==> src/rtl/ahb_resp_mux_if.sv <==
// AHB response-mux bus bundle: address-phase decode inputs, per-slave responses
// and the muxed response returned to the master (slave modport = the mux itself).
interface ahb_resp_mux_if #(
    parameter int AHB_DATA_WIDTH = 32,
    parameter int SLAVE_DEVICES  = 4
);
    localparam int SEL_WIDTH = $clog2(SLAVE_DEVICES + 1);

    logic [SEL_WIDTH-1:0]                    decoder_sel_in;
    logic [1:0]                              master_trans_in;
    logic [SLAVE_DEVICES-1:0]                slave_readyout_in;
    logic [SLAVE_DEVICES-1:0]                slave_resp_in;
    logic [SLAVE_DEVICES*AHB_DATA_WIDTH-1:0] slave_rdata_in;
    logic                                    master_ready_out;
    logic                                    master_resp_out;
    logic [AHB_DATA_WIDTH-1:0]               master_rdata_out;

    modport slave (
        input  decoder_sel_in, master_trans_in,
        input  slave_readyout_in, slave_resp_in, slave_rdata_in,
        output master_ready_out, master_resp_out, master_rdata_out
    );

    modport master (
        output decoder_sel_in, master_trans_in,
        output slave_readyout_in, slave_resp_in, slave_rdata_in,
        input  master_ready_out, master_resp_out, master_rdata_out
    );
endinterface

==> src/rtl/ahb_resp_mux.sv <==
// AHB-Lite response multiplexer with built-in default slave (two-cycle ERROR).
// Optional stall timeout enabled by defining AHB_RESP_MUX_TIMEOUT_EN.
module ahb_resp_mux #(
    parameter int AHB_DATA_WIDTH = 32,
    parameter int SLAVE_DEVICES  = 4,
    parameter int TIMEOUT_CYCLES = 16
) (
    input  logic          bus_clk_in,
    input  logic          bus_rstn_in,
    ahb_resp_mux_if.slave bus,
    output logic          timeout_flag_out
);
    localparam int SEL_WIDTH = $clog2(SLAVE_DEVICES + 1);

    localparam logic [1:0] ST_IDLE  = 2'd0;
    localparam logic [1:0] ST_ROUTE = 2'd1;
    localparam logic [1:0] ST_ERR1  = 2'd2;
    localparam logic [1:0] ST_ERR2  = 2'd3;

    if (SLAVE_DEVICES < 1 || SLAVE_DEVICES > 15) begin : g_bad_slave_devices
        $error("ahb_resp_mux: SLAVE_DEVICES must be 1..15");
    end
    if (TIMEOUT_CYCLES < 2 || TIMEOUT_CYCLES > 255) begin : g_bad_timeout_cycles
        $error("ahb_resp_mux: TIMEOUT_CYCLES must be 2..255");
    end

    logic [1:0]                state;
    logic [1:0]                state_nxt;
    logic [1:0]                addr_next;
    logic [SEL_WIDTH-1:0]      dsel;
    logic                      dact;
    logic                      dsel_legal;
    logic                      timeout_hit;
    logic                      routed_ready;
    logic                      routed_resp;
    logic [AHB_DATA_WIDTH-1:0] routed_rdata;

    // HTRANS[0] only separates BUSY/IDLE and NONSEQ/SEQ, which never affects routing.
    logic unused_trans_lsb;
    assign unused_trans_lsb = bus.master_trans_in[0];

    function automatic logic sel_legal(input logic [SEL_WIDTH-1:0] sel);
        return (sel != '0) && (int'(sel) <= SLAVE_DEVICES);
    endfunction

    assign dsel_legal = sel_legal(dsel);

    always_comb begin
        // NOTE: every always_comb output gets a default first so no path can infer a latch.
        routed_ready = 1'b1;
        routed_resp  = 1'b0;
        routed_rdata = '0;
        for (int k = 0; k < SLAVE_DEVICES; k++) begin
            if (int'(dsel) == k + 1) begin
                routed_ready = bus.slave_readyout_in[k];
                routed_resp  = bus.slave_resp_in[k];
                routed_rdata = bus.slave_rdata_in[k*AHB_DATA_WIDTH +: AHB_DATA_WIDTH];
            end
        end
    end

    always_comb begin
        bus.master_ready_out = 1'b1;
        bus.master_resp_out  = 1'b0;
        bus.master_rdata_out = '0;
        case (state)
            ST_ROUTE: begin
                if (dact && dsel_legal) begin
                    bus.master_ready_out = routed_ready;
                    bus.master_resp_out  = routed_resp;
                    bus.master_rdata_out = routed_rdata;
                end
            end
            ST_ERR1: begin
                bus.master_ready_out = 1'b0;
                bus.master_resp_out  = 1'b1;
            end
            ST_ERR2: bus.master_resp_out = 1'b1;
            default: ;
        endcase
    end

    // Address-phase decision; only taken on edges where the current data phase completes.
    always_comb begin
        if (!bus.master_trans_in[1])
            addr_next = ST_IDLE;
        else if (sel_legal(bus.decoder_sel_in))
            addr_next = ST_ROUTE;
        else
            addr_next = ST_ERR1;

        state_nxt = addr_next;
        case (state)
            ST_ROUTE: begin
                if (!bus.master_ready_out)
                    state_nxt = timeout_hit ? ST_ERR1 : ST_ROUTE;
            end
            ST_ERR1:  state_nxt = ST_ERR2;
            default:  ;
        endcase
    end

    always_ff @(posedge bus_clk_in) begin
        // NOTE: sequential state uses non-blocking assignments so all registers update together.
        if (!bus_rstn_in) begin
            state <= ST_IDLE;
            dsel  <= '0;
            dact  <= 1'b0;
        end else begin
            state <= state_nxt;
            if (bus.master_ready_out) begin
                dsel <= bus.decoder_sel_in;
                dact <= bus.master_trans_in[1];
            end
        end
    end

`ifdef AHB_RESP_MUX_TIMEOUT_EN
    localparam logic [7:0] STALL_LAST = 8'(TIMEOUT_CYCLES - 1);

    logic [7:0] stall_cnt;
    logic       stalled;

    assign stalled     = (state == ST_ROUTE) && !bus.master_ready_out;
    assign timeout_hit = stalled && (stall_cnt == STALL_LAST);

    always_ff @(posedge bus_clk_in) begin
        if (!bus_rstn_in) begin
            stall_cnt        <= '0;
            timeout_flag_out <= 1'b0;
        end else begin
            if (stalled && !timeout_hit)
                stall_cnt <= stall_cnt + 8'd1;
            else
                stall_cnt <= '0;
            if (timeout_hit)
                timeout_flag_out <= 1'b1;
        end
    end
`else
    assign timeout_hit      = 1'b0;
    assign timeout_flag_out = 1'b0;
`endif

endmodule

==> src/flat_wrapper.sv <==
// flat-port wrapper written by rule: the top's interface ports become plain ports
module ahb_resp_mux_flat 
#(
    parameter int AHB_DATA_WIDTH = 32,
    parameter int SLAVE_DEVICES  = 4,
    parameter int TIMEOUT_CYCLES = 16
)
  (bus_clk_in, bus_rstn_in, timeout_flag_out, bus_decoder_sel_in, bus_master_trans_in, bus_slave_readyout_in, bus_slave_resp_in, bus_slave_rdata_in, bus_master_ready_out, bus_master_resp_out, bus_master_rdata_out);
  ahb_resp_mux_if #(.AHB_DATA_WIDTH(AHB_DATA_WIDTH), .SLAVE_DEVICES(SLAVE_DEVICES)) bus_i ();
  input  logic bus_clk_in;
  input  logic bus_rstn_in;
  output logic timeout_flag_out;
  input wire logic [$bits(bus_i.decoder_sel_in)-1:0] bus_decoder_sel_in;
  input wire logic [$bits(bus_i.master_trans_in)-1:0] bus_master_trans_in;
  input wire logic [$bits(bus_i.slave_readyout_in)-1:0] bus_slave_readyout_in;
  input wire logic [$bits(bus_i.slave_resp_in)-1:0] bus_slave_resp_in;
  input wire logic [$bits(bus_i.slave_rdata_in)-1:0] bus_slave_rdata_in;
  output wire logic [$bits(bus_i.master_ready_out)-1:0] bus_master_ready_out;
  output wire logic [$bits(bus_i.master_resp_out)-1:0] bus_master_resp_out;
  output wire logic [$bits(bus_i.master_rdata_out)-1:0] bus_master_rdata_out;
  assign bus_i.decoder_sel_in = bus_decoder_sel_in;
  assign bus_i.master_trans_in = bus_master_trans_in;
  assign bus_i.slave_readyout_in = bus_slave_readyout_in;
  assign bus_i.slave_resp_in = bus_slave_resp_in;
  assign bus_i.slave_rdata_in = bus_slave_rdata_in;
  assign bus_master_ready_out = bus_i.master_ready_out;
  assign bus_master_resp_out = bus_i.master_resp_out;
  assign bus_master_rdata_out = bus_i.master_rdata_out;
  ahb_resp_mux #(.AHB_DATA_WIDTH(AHB_DATA_WIDTH), .SLAVE_DEVICES(SLAVE_DEVICES), .TIMEOUT_CYCLES(TIMEOUT_CYCLES)) u_core (.bus_clk_in(bus_clk_in), .bus_rstn_in(bus_rstn_in), .bus(bus_i), .timeout_flag_out(timeout_flag_out));
endmodule
==> config.mk <==
export PLATFORM = asap7
export DESIGN_NAME = ahb_resp_mux_flat
export DESIGN_NICKNAME = d
export VERILOG_FILES = /design/src/rtl/ahb_resp_mux_if.sv /design/src/rtl/ahb_resp_mux.sv /design/src/flat_wrapper.sv
export SDC_FILE = /design/constraint.sdc
export NUM_CORES = 1
export LEC_CHECK = 0
export BUFFER_PORTS_ARGS = -buffer_cell BUFx2_ASAP7_75t_R
export CAP_MARGIN = 10
export CORE_UTILIZATION = 33
export CORNER = BC
export CTS_CLUSTER_DIAMETER = 30
export DETAILED_ROUTE_END_ITERATION = 6
export PLACE_DENSITY = 0.73
export SLEW_MARGIN = 20
export SYNTH_ARGS = -nofsm -noshare
export SYNTH_HDL_FRONTEND = slang
export SYNTH_SLANG_ARGS = --single-unit
==> constraint.sdc <==
# times in ps, capacitances in fF
create_clock -name bus_clk_in -period 210 [get_ports bus_clk_in]
set_clock_uncertainty 20 [all_clocks]
set_input_delay 10.5 -clock bus_clk_in [delete_from_list [all_inputs] [get_ports bus_clk_in]]
set_output_delay 10.5 -clock bus_clk_in [all_outputs]
set_load 1 [all_outputs]
==> results of run 1 <==
[final timing paths]
path / start / end / slack, ps / cells past startpoint
worst max register to register: u_core.dsel[1]$_SDFFE_PN0P_ / u_core.dsel[2]$_SDFFE_PN0P_ / -6 / 9
worst min-delay path: bus_decoder_sel_in[2] / u_core.state[0]$_SDFF_PN0_ / 3 / 4
worst max-delay path: u_core.dsel[1]$_SDFFE_PN0P_ / bus_master_rdata_out[1] / -24 / 7
worst min register to register: u_core.dact$_SDFFE_PN0P_ / u_core.dact$_SDFFE_PN0P_ / 42 / 3
[cells in the mapped netlist (2+ instances only)]
cell type,n
AND2x2,45
INVx1,7
NAND2x1,4
BUFx2,20
OA21x2,3
BUFx3,6
NOR2x1,4
AO21x1,72
AND3x1,2
OA211x2,38
DFFHQNx1,6
AO22x1,33
[sequential cells by signal, indices dropped and copies added, names as in the netlist]
name,count
u_core.dact,1
u_core.dsel,3
u_core.state,2
[per-stage QoR]
stage               instances  area (um2)  hold WS (ps)  setup slack (ps)
global placement          482        40.1          11.7              3.39
CTS                       502        43.1          2.65             -25.1
global route              503        43.3          3.79             -28.5
detailed placement        482        40.1          11.7              1.87
finish                    503        43.3          3.10             -24.2
floorplan                 250        25.4          7.07              10.7
[logic make-up after synthesis]
family,after synthesis,share of synthesized area (%)
compound gates,147,61.1
xor+xnor,2,1.32
buf+inv,35,9.83
flops,6,6.90
other cells,1,0.173
simple gates,59,20.7
[layer usage]
| metal | track usage, % | share of wire (%) |
|---|---|---|
| M7 | 0 | 0 |
| M5 | 6.37 | 12 |
| M3 | 19.8 | 44 |
| M2 | 19.8 | 34 |
| M4 | 3.41 | 11 |
| M6 | 0 | 0 |
[cell type report]
| type | instances | area (um2) |
|---|---|---|
| flip-flops and latches | 6 | 1.76 |
| fillers | 442 | 31.8 |
| inverters | 8 | 0.394 |
| multi-input cells | 208 | 21.3 |
| tie cells | 1 | 0.0437 |
| repair buffers | 213 | 17.7 |
| well taps | 64 | 1.87 |
| clock buffers | 3 | 0.219 |
[critical path: stages (launching register included)]
cell and delay, ps:
DFFHQNx1 41, BUFx6f 17, AND2x4 16, XNOR2x1 19, NOR2x2 21, BUFx6f 20
OA211x2 26, BUFx3 14
[cell usage in the layout, fill, tap and decap left out, types with 2 or more instances in the layout]
cell type  instances
AND2x2            42
AND2x4             4
AND3x1             2
NOR2x1             3
AO22x1            32
OA211x2           38
BUFx6f            17
AO21x1            72
BUFx2            147
DFFHQNx1           5
BUFx3             46
BUFx4f             6
NAND2x1            4
INVx1              6
OA21x2             3
[timing repair]
item | in CTS | in global routing
endpoints found under the setup margin | 34 | 40
hold buffers | 3 | 0
cloned | 6 | 1
endpoints found under the hold margin | 6 | 0
setup buffers | 8 | 1
pin swaps | 14 | 10
resized for setup | 60 | 8
[report_power, final]
part / internal (uW) / switching [uW]
logic: 174 / 106
registers: 48.0 / 3.72
clock network: 19.0 / 15.8
==> metrics.csv, run 1 <==
metric,value,unit
status,finished with violations,
failing checks,setup timing,
LEAKAGE,0.0311,uW
CP arrival,204,ps
post-route ant nets,0,
Worst-path clk slew,9,ps
required time of the critical path,180,ps
Overflow after GRT,0,
PD cells,8460,nW/um2
max-cap viol count,0,
CP Class,reg -> out,
CTS Root Cell,BUFx2,
worst-skew pair later-pin latency,27,ps
library cells used by synthesis,22,
DR WL/cell,2.00,um
Final setup viols,39,
Final Wtd Congestion,0.541,
Nets,584,
CTS tree,done,
post-synth top area share,24.8,%
Via density,6.53,
CTS Buf Count,3,
largest net degree at the start of global routing,34,
post-detail-place hpwl,761,um
All-Layer GR Usage,10.1,%
routed via count,3283,
"Primary FF master, synth",DFFHQNx1,
CP Launch Type,flop,
First DRT Iteration DRCs,50,
FMAX,4270,MHz
Slew HR,85.0,%
first-pass GRT wire length,1480,um
mapped cell area,25.4,um2
Synth area leaders,"AO21x1 (25%), OA211x2 (17%), AO22x1 (17%)",
RSZ-0062 raised after global routing,yes,
post-layout util,57.6,%
Crit. End Element,output port,
Ys Warns,1,
Final period util,112,%
Post-Syn Nets,393,
Routed WL,1000,um
Placement Rows,32,
diode count,0,
post-synthesis sequential area ratio,6.90,%
routed wl M3,438,um
chip width,10.8,um
Hold/Removal Path Class,in -> reg,
WL M2,337,um
worst setup margin,-24.2,ps
endpoints failing hold,0,
area growth from synthesis to layout,70.8,%
mean post-synth cell area,0.101,um2
die height,10.8,um
Die ar.,116,um2
cells after synthesis,250,
max-slew violations,0,
clock net sink count,6,
M4 wire len,113,um
Final Total Pwr,366,uW
setup TNS,-777,ps
vias in the first global route,3372,
CP max FO,6,
I/O pin cnt,178,
clock buffer depth,2,
Initial Util,33.8,%
share of cells above drive strength 1,70.8,%
Async SR Flop Fraction,0,%
Buffers on Ports,175,
DRC errors left,0,
core area,75.1,um2
largest area contributor in the netlist,AO21x1,
Tmin final,234,ps
synthesized flop and latch total,6,
detailed-router iteration count before antenna repair,3,
htree depth,1,
slew of the pin with the lowest slew margin,48.1,ps
Max VDD drop,1.89,mV
Note: power is estimated with default switching activity, not from simulation.
==> run 2, diff against run 1 <==
- CAP_MARGIN: 10 -> 0
- SKIP_LAST_GASP: unset -> 1
==> run 2 against run 1 <==
The run still ends with setup timing unresolved. Worst setup slack improved by 0.60 ps. Final area rose by 0.47%. Sequential power barely moved. Combinational power barely moved. Clock-buffer cell count did not move. Sequential share of layout area barely moved. Critical endpoint is now bus_master_rdata_out[14].
==> metrics.csv, run 2 (synthesis results as in run 1) <==
metric,value,unit,change
status,finished with violations,,unchanged
failing checks,setup timing,,unchanged
diode count,0,,unchanged
Crit. End Element,output port,,unchanged
post-detail-place hpwl,761,um,unchanged
Hold/Removal Path Class,in -> reg,,unchanged
post-route ant nets,0,,unchanged
Via density,6.54,,was 6.53
endpoints failing hold,0,,unchanged
Tmin final,234,ps,about the same
LEAKAGE,0.0313,uW,was 0.0311 uW
CTS Buf Count,3,,unchanged
Buffers on Ports,175,,unchanged
largest registers,"u_core.dsel: 3 flops, u_core.state: 2 flops, u_core.dact: 1 flops",,unchanged
max-slew violations,0,,unchanged
most frequent cells in the layout,"BUFx2 (147), AO21x1 (72), BUFx3 (48), AND2x2 (42), OA211x2 (38)",,"was BUFx2 (147), AO21x1 (72), BUFx3 (46), AND2x2 (42), OA211x2 (38)"
clock net sink count,6,,unchanged
register with the most flip-flops,u_core.dsel,,unchanged
worst setup margin,-23.6,ps,was -24.2 ps
Routed WL,1000,um,about the same
area growth from synthesis to layout,71.6,%,was 70.8%
Hold WS,2.96,ps,was 3.10 ps
filler cell count,436,,was 442
setup TNS,-825,ps,was -777 ps
Slew HR,84.8,%,was 85.0%
Placement Rows,32,,unchanged
required time of the critical path,180,ps,about the same
Die ar.,116,um2,unchanged
detailed-router iteration count before antenna repair,4,,was 3
PD cells,8460,nW/um2,about the same
All-Layer GR Usage,10.0,%,was 10.1%
Initial Util,33.8,%,unchanged
Final setup viols,40,,was 39
clock buffer depth,2,,unchanged
R2R setup slack,-18,ps,was -6 ps
Overflow after GRT,0,,unchanged
routed via count,3304,,"was 3,283"
CP Launch Type,flop,,unchanged
htree depth,1,,unchanged
share of cells above drive strength 1,71.0,%,was 70.8%
First DRT Iteration DRCs,75,,was 50
vias in the first global route,3371,,"was 3,372"
worst-skew pair later-pin latency,27,ps,about the same
I/O pin cnt,178,,unchanged
Max VDD drop,2.03,mV,was 1.89 mV
Final Wtd Congestion,0.541,,unchanged
chip width,10.8,um,unchanged
DRC errors left,0,,unchanged
DR WL/cell,1.99,um,was 2.00 um
largest net degree at the start of global routing,34,,unchanged
Worst-path clk slew,9,ps,about the same
"commonest non-fill, non-tap cell in the layout",BUFx2,,unchanged
first-pass GRT wire length,1480,um,about the same
max-cap viol count,0,,unchanged
slew of the pin with the lowest slew margin,48.6,ps,was 48.1 ps
CP max FO,6,,unchanged
CP Class,reg -> out,,unchanged
Final period util,111,%,was 112%
Nets,586,,was 584
max reg flops,3,,unchanged
RSZ-0062 raised after global routing,yes,,unchanged
core area,75.1,um2,unchanged
FMAX,4280,MHz,was 4270 MHz
CP arrival,203,ps,was 204 ps
CTS tree,done,,unchanged
die height,10.8,um,unchanged
CTS Root Cell,BUFx2,,unchanged
[run 2: layer usage]
metal,vias to the layer above,routed length (um),global-route usage (%)
M1,1317,-,-
M2,1598,332,19.8
M3,271,434,19.8
M4,118,119,3.34
M5,0,116,6.30
M6,0,0,0
M7,-,0,0
[run 2: through the flow]
| stage | instance area (um2) | total power (uW) | utilization, % | setup WS, ps | instances |
|---|---|---|---|---|---|
| final | 43.5 | 368 | 57.9 | -23.6 | 505 |
| after global routing | 43.5 | 382 | 57.9 | -28.2 | 505 |
| after CTS | 42.8 | 361 | 56.9 | -25.1 | 502 |
| after detailed placement | 40.1 | 305 | 53.3 | 1.87 | 482 |
| after global placement | 40.1 | 303 | 53.3 | 3.39 | 482 |
| after floorplan | 25.4 | 222 | - | 10.7 | 250 |
[run 2: where the power goes]
group | internal (uW) | switching (uW)
logic | 176 | 106
registers | 48.0 | 3.73
clock network | 19.0 | 15.6
[run 2: final timing paths]
kind                                     from                           to  cells past startpoint
hold / removal          bus_decoder_sel_in[2]   u_core.state[0]$_SDFF_PN0_                      4
setup / recovery  u_core.dsel[1]$_SDFFE_PN0P_     bus_master_rdata_out[14]                      7
setup reg to reg  u_core.dsel[1]$_SDFFE_PN0P_  u_core.dsel[2]$_SDFFE_PN0P_                     10
hold reg to reg      u_core.dact$_SDFFE_PN0P_     u_core.dact$_SDFFE_PN0P_                      3
[run 2: repair_timing]
action                                 CTS  global route
setup endpoints to repair               34            40
endpoints found under the hold margin    6             0
hold buffers                             3             0
gates resized for setup                 41            26
gates cloned                             6             1
setup buffers                            8             2
pin swaps                               10            15
[run 2: area by class of cell]
class                           instances  area (um2)  area share, %
Clock buffer                            3       0.219          0.503
Inverter                                8       0.394          0.905
Multi-Input combinational cell        208        21.3           49.0
Sequential cell                         6        1.76           4.05
Tap cell                               64        1.87           4.29
Tie cell                                1      0.0437          0.101
Timing Repair Buffer                  215        17.9           41.2
[run 2: critical path: stages, from the launching register on]
cell	delay (ps)
DFFHQNx1	41
BUFx6f	17
AND2x4	16
XNOR2x1	19
NOR2x2	21
BUFx6f	20
OA211x2	26
BUFx3	13
